[src/rtl/yolo_pkg.sv]
// Shared defaults and FSM state type for the yolo output-stream drain path.
package yolo_pkg;

   localparam int DEF_TBITS = 64;
   localparam int DEF_TBYTE = DEF_TBITS / 8;
   localparam int DEF_AW    = 13;

   typedef enum logic [1:0] {
      IDLE = 2'd0,
      RUN  = 2'd1,
      DONE = 2'd2
   } state_t;

endpackage

[src/rtl/yolo_skid_fifo2.sv]
// Two-entry registered FIFO catching memory read data so backpressure never drops a beat.
module yolo_skid_fifo2 #(
   parameter int W = 64
) (
   input  logic         clk,
   input  logic         rst,
   input  logic         push,
   input  logic [W-1:0] din,
   input  logic         pop,
   output logic [W-1:0] dout,
   output logic [1:0]   count,
   output logic         empty_n
);

   logic [W-1:0] r_data [2];
   logic         r_wr_ptr;
   logic         r_rd_ptr;
   logic [1:0]   r_count;

   always_ff @(posedge clk) begin
      if (rst) begin
         r_data[0] <= '0;
         r_data[1] <= '0;
         r_wr_ptr  <= 1'b0;
         r_rd_ptr  <= 1'b0;
         r_count   <= 2'd0;
      end else begin
         if (push) begin
            r_data[r_wr_ptr] <= din;
            r_wr_ptr         <= ~r_wr_ptr;
         end
         if (pop) begin
            r_rd_ptr <= ~r_rd_ptr;
         end
         case ({push, pop})
            2'b10:   r_count <= r_count + 2'd1;
            2'b01:   r_count <= r_count - 2'd1;
            default: r_count <= r_count;
         endcase
      end
   end

   assign dout    = r_data[r_rd_ptr];
   assign count   = r_count;
   assign empty_n = (r_count != 2'd0);

endmodule

[src/rtl/yolo_osif_writer.sv]
// Drains beat_cnt words from result memory into the output-stream FIFO,
// tagging first beat with user and final beat with last.
module yolo_osif_writer
   import yolo_pkg::*;
#(
   parameter int TBITS = DEF_TBITS,
   parameter int TBYTE = DEF_TBYTE,
   parameter int AW    = DEF_AW
) (
   input  logic             clk,
   input  logic             rst,
   input  logic             start,
   input  logic [AW-1:0]    base_addr,
   input  logic [AW:0]      beat_cnt,
   output logic             busy,
   output logic             done,
   output logic [AW-1:0]    mem_addr,
   output logic             mem_en,
   input  logic [TBITS-1:0] mem_dout,
   output logic [TBITS-1:0] osif_data_din,
   output logic [TBYTE-1:0] osif_strb_din,
   output logic             osif_last_din,
   output logic             osif_user_din,
   input  logic             osif_full_n,
   output logic             osif_write
);

   state_t           r_state;
   state_t           w_state_next;
   logic [AW-1:0]    r_base;
   logic [AW:0]      r_cnt;
   logic [AW:0]      r_rd_idx;
   logic [AW:0]      r_wr_idx;
   logic             r_inflight;
   logic             r_busy;
   logic             r_done;

   logic             w_start_ok;
   logic             w_pop;
   logic             w_empty_n;
   logic [1:0]       w_count;
   logic [2:0]       w_occ;
   logic             w_mem_en;
   logic             w_last_beat;
   logic [TBITS-1:0] w_head;

   yolo_skid_fifo2 #(.W(TBITS)) u_skid (
      .clk     (clk),
      .rst     (rst),
      .push    (r_inflight),
      .din     (mem_dout),
      .pop     (w_pop),
      .dout    (w_head),
      .count   (w_count),
      .empty_n (w_empty_n)
   );

   assign w_start_ok  = (r_state == IDLE) && start;
   assign w_pop       = w_empty_n && osif_full_n;
   // Reads in flight will land in the buffer, so they count as occupied slots.
   assign w_occ       = {1'b0, w_count} + {2'b00, r_inflight} - {2'b00, w_pop};
   assign w_mem_en    = (r_state == RUN) && (r_rd_idx < r_cnt) && (w_occ < 3'd2);
   assign w_last_beat = (r_wr_idx == (r_cnt - {{AW{1'b0}}, 1'b1}));

   always_comb begin
      w_state_next = r_state;
      case (r_state)
         IDLE: if (start) w_state_next = (beat_cnt == '0) ? DONE : RUN;
         RUN:  if (w_pop && w_last_beat) w_state_next = DONE;
         DONE: w_state_next = IDLE;
         default: w_state_next = IDLE;
      endcase
   end

   always_ff @(posedge clk) begin
      if (rst) r_state <= IDLE;
      else     r_state <= w_state_next;
   end

   always_ff @(posedge clk) begin
      if (rst) begin
         r_base     <= '0;
         r_cnt      <= '0;
         r_rd_idx   <= '0;
         r_wr_idx   <= '0;
         r_inflight <= 1'b0;
         r_busy     <= 1'b0;
         r_done     <= 1'b0;
      end else begin
         r_inflight <= w_mem_en;
         r_busy     <= (w_state_next == RUN);
         r_done     <= (w_state_next == DONE);
         if (w_start_ok) begin
            r_base   <= base_addr;
            r_cnt    <= beat_cnt;
            r_rd_idx <= '0;
            r_wr_idx <= '0;
         end else begin
            if (w_mem_en) r_rd_idx <= r_rd_idx + 1'b1;
            if (w_pop)    r_wr_idx <= r_wr_idx + 1'b1;
         end
      end
   end

   assign busy          = r_busy;
   assign done          = r_done;
   assign mem_en        = w_mem_en;
   assign mem_addr      = r_base + r_rd_idx[AW-1:0];
   assign osif_write    = w_pop;
   assign osif_data_din = w_pop ? w_head : '0;
   assign osif_strb_din = {TBYTE{w_pop}};
   assign osif_user_din = w_pop && (r_wr_idx == '0);
   assign osif_last_din = w_pop && w_last_beat;

endmodule

[config.mk]
export PLATFORM = asap7
export DESIGN_NAME = yolo_osif_writer
export DESIGN_NICKNAME = d
export VERILOG_FILES = /design/src/rtl/yolo_pkg.sv /design/src/rtl/yolo_skid_fifo2.sv /design/src/rtl/yolo_osif_writer.sv
export SDC_FILE = /design/constraint.sdc
export NUM_CORES = 1
export LEC_CHECK = 0
export ABC_AREA = 0
export BUFFER_PORTS_ARGS = -buffer_cell BUFx2_ASAP7_75t_R
export CORE_UTILIZATION = 45
export CORNER = BC
export CTS_BUF_LIST = BUFx4_ASAP7_75t_R
export CTS_CLUSTER_DIAMETER = 20
export CTS_CLUSTER_SIZE = 40
export DETAILED_ROUTE_END_ITERATION = 10
export PLACE_DENSITY = 0.75
export SLEW_MARGIN = 20
export SYNTH_ARGS = -nofsm -noshare
export SYNTH_HDL_FRONTEND = slang
export SYNTH_SLANG_ARGS = --single-unit
[constraint.sdc]
# times in ps, capacitances in fF
create_clock -name clk -period 310 [get_ports clk]
set_clock_uncertainty 5 [all_clocks]
set_input_delay 0 -clock clk [delete_from_list [all_inputs] [get_ports clk]]
set_output_delay 0 -clock clk [all_outputs]
set_load 5 [all_outputs]
==> metrics.md, run 1 <==
| Metric | Value |
|---|---|
| Outcome | finished, violations left |
| Failing checks | hold timing, setup timing |
| Vias in the first global route | 10,315 |
| Cells after DPL | 1,268 |
| Adder-Cell Fraction of Synth Area | 0.0179 |
| Clk sink count | 191 |
| Yosys cell types | 35 |
| Worst Path Required | 305 ps |
| DRC Markers | 0 |
| Area occupied by multi-input gates | 69.8 um^2 |
| Nets@finish | 1,794 |
| Top post-synthesis cells by count | 191 x DFFHQNx1, 106 x INVx1, 105 x OA211x2 |
| Die Area | 378 um^2 |
| Slew @ Worst Pin | 185 ps |
| Post-Place Worst Slack | -5.42 ps |
| Register area | 55.7 um^2 |
| CTS H-tree depth | 4 |
| Post-route setup slack | -66.0 ps |
| Largest family of logic cells by synthesized area | compound AO/OA/AOI/OAI gates |
| Post-synthesis simple-gate area fraction | 0.136 |
| Synth Area per Inst | 0.135 um^2 |
| Area Overhead vs Synth | 41.8% |
| Post-synth top flop | DFFHQNx1 |
| Core area | 300 um^2 |
| Synth Register Bits | 191 |
| Critical path's largest stage delay | 45 ps |
| Fin. Hold Viols | 2 |
| RSZ-0062 raised after global routing | yes |
| Congestion Overflow GR | 0 |
| Die Wd | 19.4 um |
| GR Util All Layers | 0.0977 |
| Final setup violation count | 34 |
| Mapped Cells | 1,010 |
| Crit Path Class | flip-flop to primary output |
| Seq/Total Area, Yosys | 0.407 |
| Final hold slack | -7.37 ps |
| Cts bufs inserted | 17 |
| Cell taking the most area after synthesis | DFFHQNx1 |
| GPL Wtd Cong | 0.559 |
| CP cell instances | NOR2x1 > FAx1 > MAJx2 > MAJx2 > INVx2 > FAx1 > MAJx2 > MAJx2 > MAJx2 > MAJx2 > MAJx2 > MAJx2 > XNOR2x2 > BUFx6f |
| Synth top area share | 0.407 |
| Antenna-violating nets left | 0 |
| Detail Placement HPWL | 1910 um |
| Pleak | 131 nW |
| DRT iter0 DRCs | 272 |
| Final period utilization | 1.21 |
| Final WL | 3710 um |
| Post-synthesis compound-gate area fraction | 0.298 |
| Filler Cells Inserted | 1,235 |
| Most common cell in the netlist | DFFHQNx1 |
| CTS root buf | BUFx4 |
| Worst Setup End Kind | primary output |
| Worst-case clock buffer depth | 2 |
| CP top delay family | adder cells |
| Clk slew on worst S/H paths | 27 ps |
| Vias/cell | 6.80 |
| Crit start category | flip-flop |
| Layout cell share with drive strength beyond 1 | 0.630 |
| CP max FO | 2 |
| Drt pass-1 iters | 4 |
| IO buf count | 185 |
| Synth warn | 1 |
| XOR/XNOR share of the synthesized area | 0.0575 |
| Top post-synthesis cells by area | DFFHQNx1 41%, OA211x2 9.0%, OAI21x1 6.6%, AO22x1 6.4%, NAND2x1 5.6% |
| DR WL/cell | 2.02 um |
| CTS tree | done |
| Crit path DAT | 371 ps |
| PwrDens | 10,600 nW/um^2 |
| Achievable frequency | 2660 MHz |
| Pin count of the biggest net entering global routing | 76 |
| Top-Level Pins | 186 |
| MaxCap Viol Count | 0 |
| First-pass GRT wire length | 4920 um |
| Worst hold path type | primary input to flip-flop |
| Site Rows | 64 |
| Worst Path Buf+Inv | 2 |
| Most used cell, CP | MAJx2 |
| Slowest stage cell on the critical path | DFFHQNx1 |
| Die height | 19.4 um |
| Total number of vias | 12,486 |
| Synthesized area | 137 um^2 |
| Ys async rst share | 0 |
| Syn Nets | 1,108 |
| Slew Limit Fails | 0 |
| N_diodes | 0 |
| Fin crit period | 376 ps |
| Max transition margin | 0.422 |
| VDD IR max | 3440 uV |
| Clk Latency, worst-skew pair | 61 ps |
| Finished Layout Cells | 1,837 |
| Starting Density | 0.455 |
==> stage by stage <==
| stage | util | hold WS [ps] | area [um^2] | power [W] | setup TNS [ps] |
|---|---|---|---|---|---|
| 5_1_grt | 0.645 | 1.16 | 194 | 0.00210 | -345 |
| 4_1_cts | 0.580 | -52.6 | 174 | 0.00197 | -187 |
| 2_1_floorplan | - | -2.40 | 137 | 0.00133 | -4.31 |
| 6_report | 0.645 | -7.37 | 194 | 0.00206 | -360 |
| 3_5_place_dp | 0.502 | 10.6 | 151 | 0.00140 | -5.42 |
| 3_3_place_gp | 0.502 | 10.6 | 151 | 0.00140 | -2.47 |
==> routing by layer <==
metal / share of wire / wire length [um] / vias up / GRT usage
M4: 0.098 / 365 / 146 / 0.0255
M1: - / - / 4859 / -
M7: 0 / 0 / - / 0
M3: 0.53 / 1950 / 865 / 0.203
M2: 0.34 / 1250 / 6616 / 0.216
M5: 0.040 / 147 / 0 / 0.0294
M6: 0 / 0 / 0 / 0
==> final timing paths <==
kind	startpoint	to	slack, ps	depth (start not counted)
hold reg to reg	u_skid.r_data[1][6]$_SDFFCE_PN0P_	u_skid.r_data[1][6]$_SDFFCE_PN0P_	43	2
setup / recovery	r_base[0]$_SDFFE_PP0P_	mem_addr[11]	-66	14
setup reg to reg	u_skid.count[0]$_SDFFE_PP0P_	r_wr_idx[13]$_SDFFE_PP0P_	22	8
hold / removal	rst	r_state[0]$_SDFF_PP0_	-7	3
==> cells by family (layout without fill, tap and decap cells) <==
family,after synthesis,after routing
AO/OA/AOI/OAI,352,352
AND/OR/NAND/NOR,205,205
buffers and inverters,196,895
flip-flops,191,191
XOR/XNOR,49,49
adder cells (fa/ha/maj),17,17
==> where the power goes <==
| part | leakage [nW] | internal, W | total [W] | switching [W] |
|---|---|---|---|---|
| logic | 97.0 | 0.000279 | 0.000522 | 0.000242 |
| registers | 31.3 | 0.000977 | 0.00101 | 0.0000319 |
| clock network | 2.33 | 0.000165 | 0.000527 | 0.000362 |
==> layout make-up <==
type,count,share of cell area
multi-input combinational,623,0.360
timing repair buffer,757,0.291
sequential,191,0.287
inverter,106,0.0241
tap,128,0.0193
clock inverter,15,0.00918
clock buffer,17,0.00895
==> worst min-delay path, stage by stage <==
cell and delay [ps]:
BUFx2 13, BUFx3 42, AOI21x1 13
==> placed cells by master, fill, tap and decap left out, drive strengths merged, types with 3 or more instances in the layout <==
cell,netlist,layout
OR2,21,21
NOR2,13,13
AO21,17,17
FA,3,3
OR5,3,3
OA21,71,71
AO22,67,67
XNOR2,34,34
AOI21,3,3
AND5,5,5
MAJ,14,14
BUF,90,774
XOR2,15,15
INV,106,119
OAI21,77,77
NAND2,87,87
DFFHQN,191,191
AND3,24,24
OR4,6,6
AND4,5,5
OR3,17,17
OA211,105,105
AND2,21,21
AO32,5,5
==> registers in the layout, summed over array words and instances (netlist names), named ones only <==
signal and count:
r_base 13, r_cnt 14, r_inflight 1, r_rd_idx 14, r_state 2, r_wr_idx 14, u_skid.count 2, u_skid.r_data 128
u_skid.r_rd_ptr 1, u_skid.r_wr_ptr 1
==> timing repair <==
| action | in CTS | in global routing |
|---|---|---|
| hold endpoints to repair | 163 | 115 |
| pin swaps | 12 | 6 |
| resized for setup | 15 | 0 |
| hold buffers | 264 | 269 |
| setup endpoints to repair | 5 | 5 |
| setup buffers | 4 | 1 |
(Power assumes the default switching activity.)
==> run 2, diff against run 1 <==
PLACE_DENSITY = default   (was 0.75)
PLACE_DENSITY_LB_ADDON = 0.12   (was default)
==> run 2 against run 1 <==
Net effect:
- the run ends with setup timing unresolved
- setup slack better by 4.1 ps
- non-clock buffer count up 25
- first-iteration DRC count fell by 7.7%
- fmax up 1.1%
- combinational power about the same
==> metrics.md, run 2 (same netlist as run 1, synthesis figures left out) <==
| Metric | Value |
|---|---|
| Outcome | finished, violations left |
| Failing checks | setup timing |
| Worst Path Buf+Inv | 2 |
| First-pass GRT wire length | 4750 um |
| Worst reg-to-reg path cell count | 8 |
| Vias in the first global route | 10,195 |
| PwrDens | 10,600 nW/um^2 |
| Max transition margin | 0.645 |
| Nets@finish | 1,819 |
| Die Wd | 19.4 um |
| Hold Crit Depth | 6 |
| DRC Markers | 0 |
| Worst Path Required | 305 ps |
| Worst hold path type | primary input to flip-flop |
| CP cell instances | NOR2x1 > FAx1 > MAJx2 > MAJx2 > INVx2 > FAx1 > MAJx2 > MAJx2 > MAJx2 > MAJx2 > MAJx2 > MAJx2 > XNOR2x2 > BUFx6f |
| Final WL | 3420 um |
| DRT iter0 DRCs | 251 |
| Total number of vias | 12,182 |
| Worst-case clock buffer depth | 2 |
| DR WL/cell | 1.83 um |
| CP max FO | 2 |
| Die Area | 378 um^2 |
| GR Util All Layers | 0.0950 |
| Crit start category | flip-flop |
| Vias/cell | 6.54 |
| Top-Level Pins | 186 |
| Final instance area | 196 um^2 |
| Top reg by flops | u_skid.r_data |
| Clk pwr share | 0.265 |
| Area Overhead vs Synth | 43.6% |
| Post-route setup slack | -61.9 ps |
| Reg2reg start | u_skid.count[0]$_SDFFE_PP0P_ |
| Slew Limit Fails | 0 |
| Switching pwr | 0.000646 W |
| Achievable frequency | 2690 MHz |
| Crit Path Class | flip-flop to primary output |
| Cts bufs inserted | 17 |
| Pleak | 132 nW |
| Most common cell after layout, fill and taps aside | BUFx2 |
| Switching share of power | 0.311 |
| Slowest stage cell on the critical path | DFFHQNx1 |
| Most frequent cells in the layout | 738 x BUFx2, 191 x DFFHQNx1, 105 x OA211x2, 104 x INVx1, 87 x NAND2x1 |
| Crit path DAT | 367 ps |
| Final period utilization | 1.20 |
| Post-Place Worst Slack | -0.623 ps |
| Most used cell, CP | MAJx2 |
| Pin count of the biggest net entering global routing | 60 |
| N_diodes | 0 |
| RSZ-0062 raised after global routing | yes |
| Antenna-violating nets left | 0 |
| Final setup violation count | 4 |
| Congestion Overflow GR | 0 |
| Fin crit period | 372 ps |
| Critical path's largest stage delay | 44 ps |
| M2 wire length | 1250 um |
| Area after DPL | 151 um^2 |
| Clk sink count | 191 |
| Worst Setup End Kind | primary output |
| Slew @ Worst Pin | 113 ps |
| Core area | 300 um^2 |
| WL M3 | 1780 um |
| R2R Path End | r_wr_idx[13]$_SDFFE_PP0P_ |
| Worst hold endpoint | r_cnt[7]$_SDFFE_PP0P_ |
| Drt pass-1 iters | 4 |
| Die height | 19.4 um |
| WL M4 | 244 um |
| Layout cell share with drive strength beyond 1 | 0.636 |
| Site Rows | 64 |
| Logic pwr share | 0.250 |
| CTS H-tree depth | 4 |
| Seq pwr share | 0.485 |
| MaxCap Viol Count | 0 |
| Clk slew on worst S/H paths | 24 ps |
| GPL Wtd Cong | 0.545 |
| Largest register FFs | 128 |
| Detail Placement HPWL | 1960 um |
| Reg2Reg Setup Slack | 21 ps |
| CP top delay family | adder cells |
| TNS Setup | -139 ps |
| Starting Density | 0.455 |
| IO buf count | 185 |
| Startpoint of the worst hold path | beat_cnt[7] |
| Clk Latency, worst-skew pair | 59 ps |
| Fin. Hold Viols | 0 |
| Internal | 0.00143 W |
| VDD IR max | 4120 uV |
| CTS root buf | BUFx4 |
| Utilization after layout | 0.653 |
| CTS tree | done |
[run 2: cell types whose count changed in the layout (fill, tap and decap cells not counted), sizes merged]
cell     change
CKINVDC      +2
BUF         +25
INV          -2
[run 2: how the worst max path moves through the flow]
stage | cells after the start | to | slack (ps) | startpoint
6_report | 14 | mem_addr[11] | -62 | r_base[0]$_SDFFE_PP0P_
5_1_grt | 14 | mem_addr[11] | -80 | r_base[0]$_SDFFE_PP0P_
4_1_cts | 14 | mem_addr[11] | -66 | r_base[0]$_SDFFE_PP0P_
3_5_place_dp | 14 | mem_addr[11] | -0.6 | r_base[0]$_SDFFE_PP0P_
3_3_place_gp | 14 | mem_addr[11] | 0.3 | r_base[0]$_SDFFE_PP0P_
2_1_floorplan | 13 | mem_addr[11] | -4 | r_rd_idx[1]$_SDFFE_PP0P_
[run 2: power by group through the flow]
stage	clock network, W	registers (W)	logic (W)
after global routing	0.000582	0.00101	0.000540
after floorplan	0	0.00104	0.000292
after detailed placement	0	0.00105	0.000361
final	0.000551	0.00101	0.000520
after global placement	0	0.00104	0.000361
after CTS	0.000557	0.00101	0.000432
[run 2: layout make-up]
class	count	area, um^2
Tap cell	128	3.73
Inverter	106	4.68
Timing Repair Buffer	782	58.2
Clock inverter	15	2.42
Multi-Input combinational cell	623	69.8
Sequential cell	191	55.7
Fill cell	1461	104
Clock buffer	17	1.74
[run 2: layer usage]
metal  global-route usage  share of wire  vias up
M7                      0              0        -
M6                      0              0        0
M5                 0.0300          0.042        0
M4                 0.0247          0.071      136
M3                  0.198           0.52      620
M2                  0.208           0.36     6517
M1                      -              -     4909
[run 2: tightest hold or removal path: cells and delay by family]
| family | cells | cell delay (ps) |
|---|---|---|
| buffers and inverters | 5 | 62 |
| AOI/OAI and AO/OA | 1 | 20 |
[run 2: stage by stage]
stage                     instances  hold WS, ps  total power (W)
after floorplan                1010        -2.40          0.00133
after global placement         1270         10.6          0.00141
after detailed placement       1270         10.8          0.00141
after CTS                      1566        -53.9          0.00200
after global routing           1862         1.92          0.00213
final                          1862         5.31          0.00208
[run 2: what timing repair did]
item | in CTS | in global routing
endpoints found under the hold margin | 165 | 125
setup endpoints to repair | 5 | 6
gates resized for setup | 15 | 1
hold buffers | 263 | 295
pin swaps | 5 | 2
setup buffers | 1 | 1
gates cloned | 0 | 0
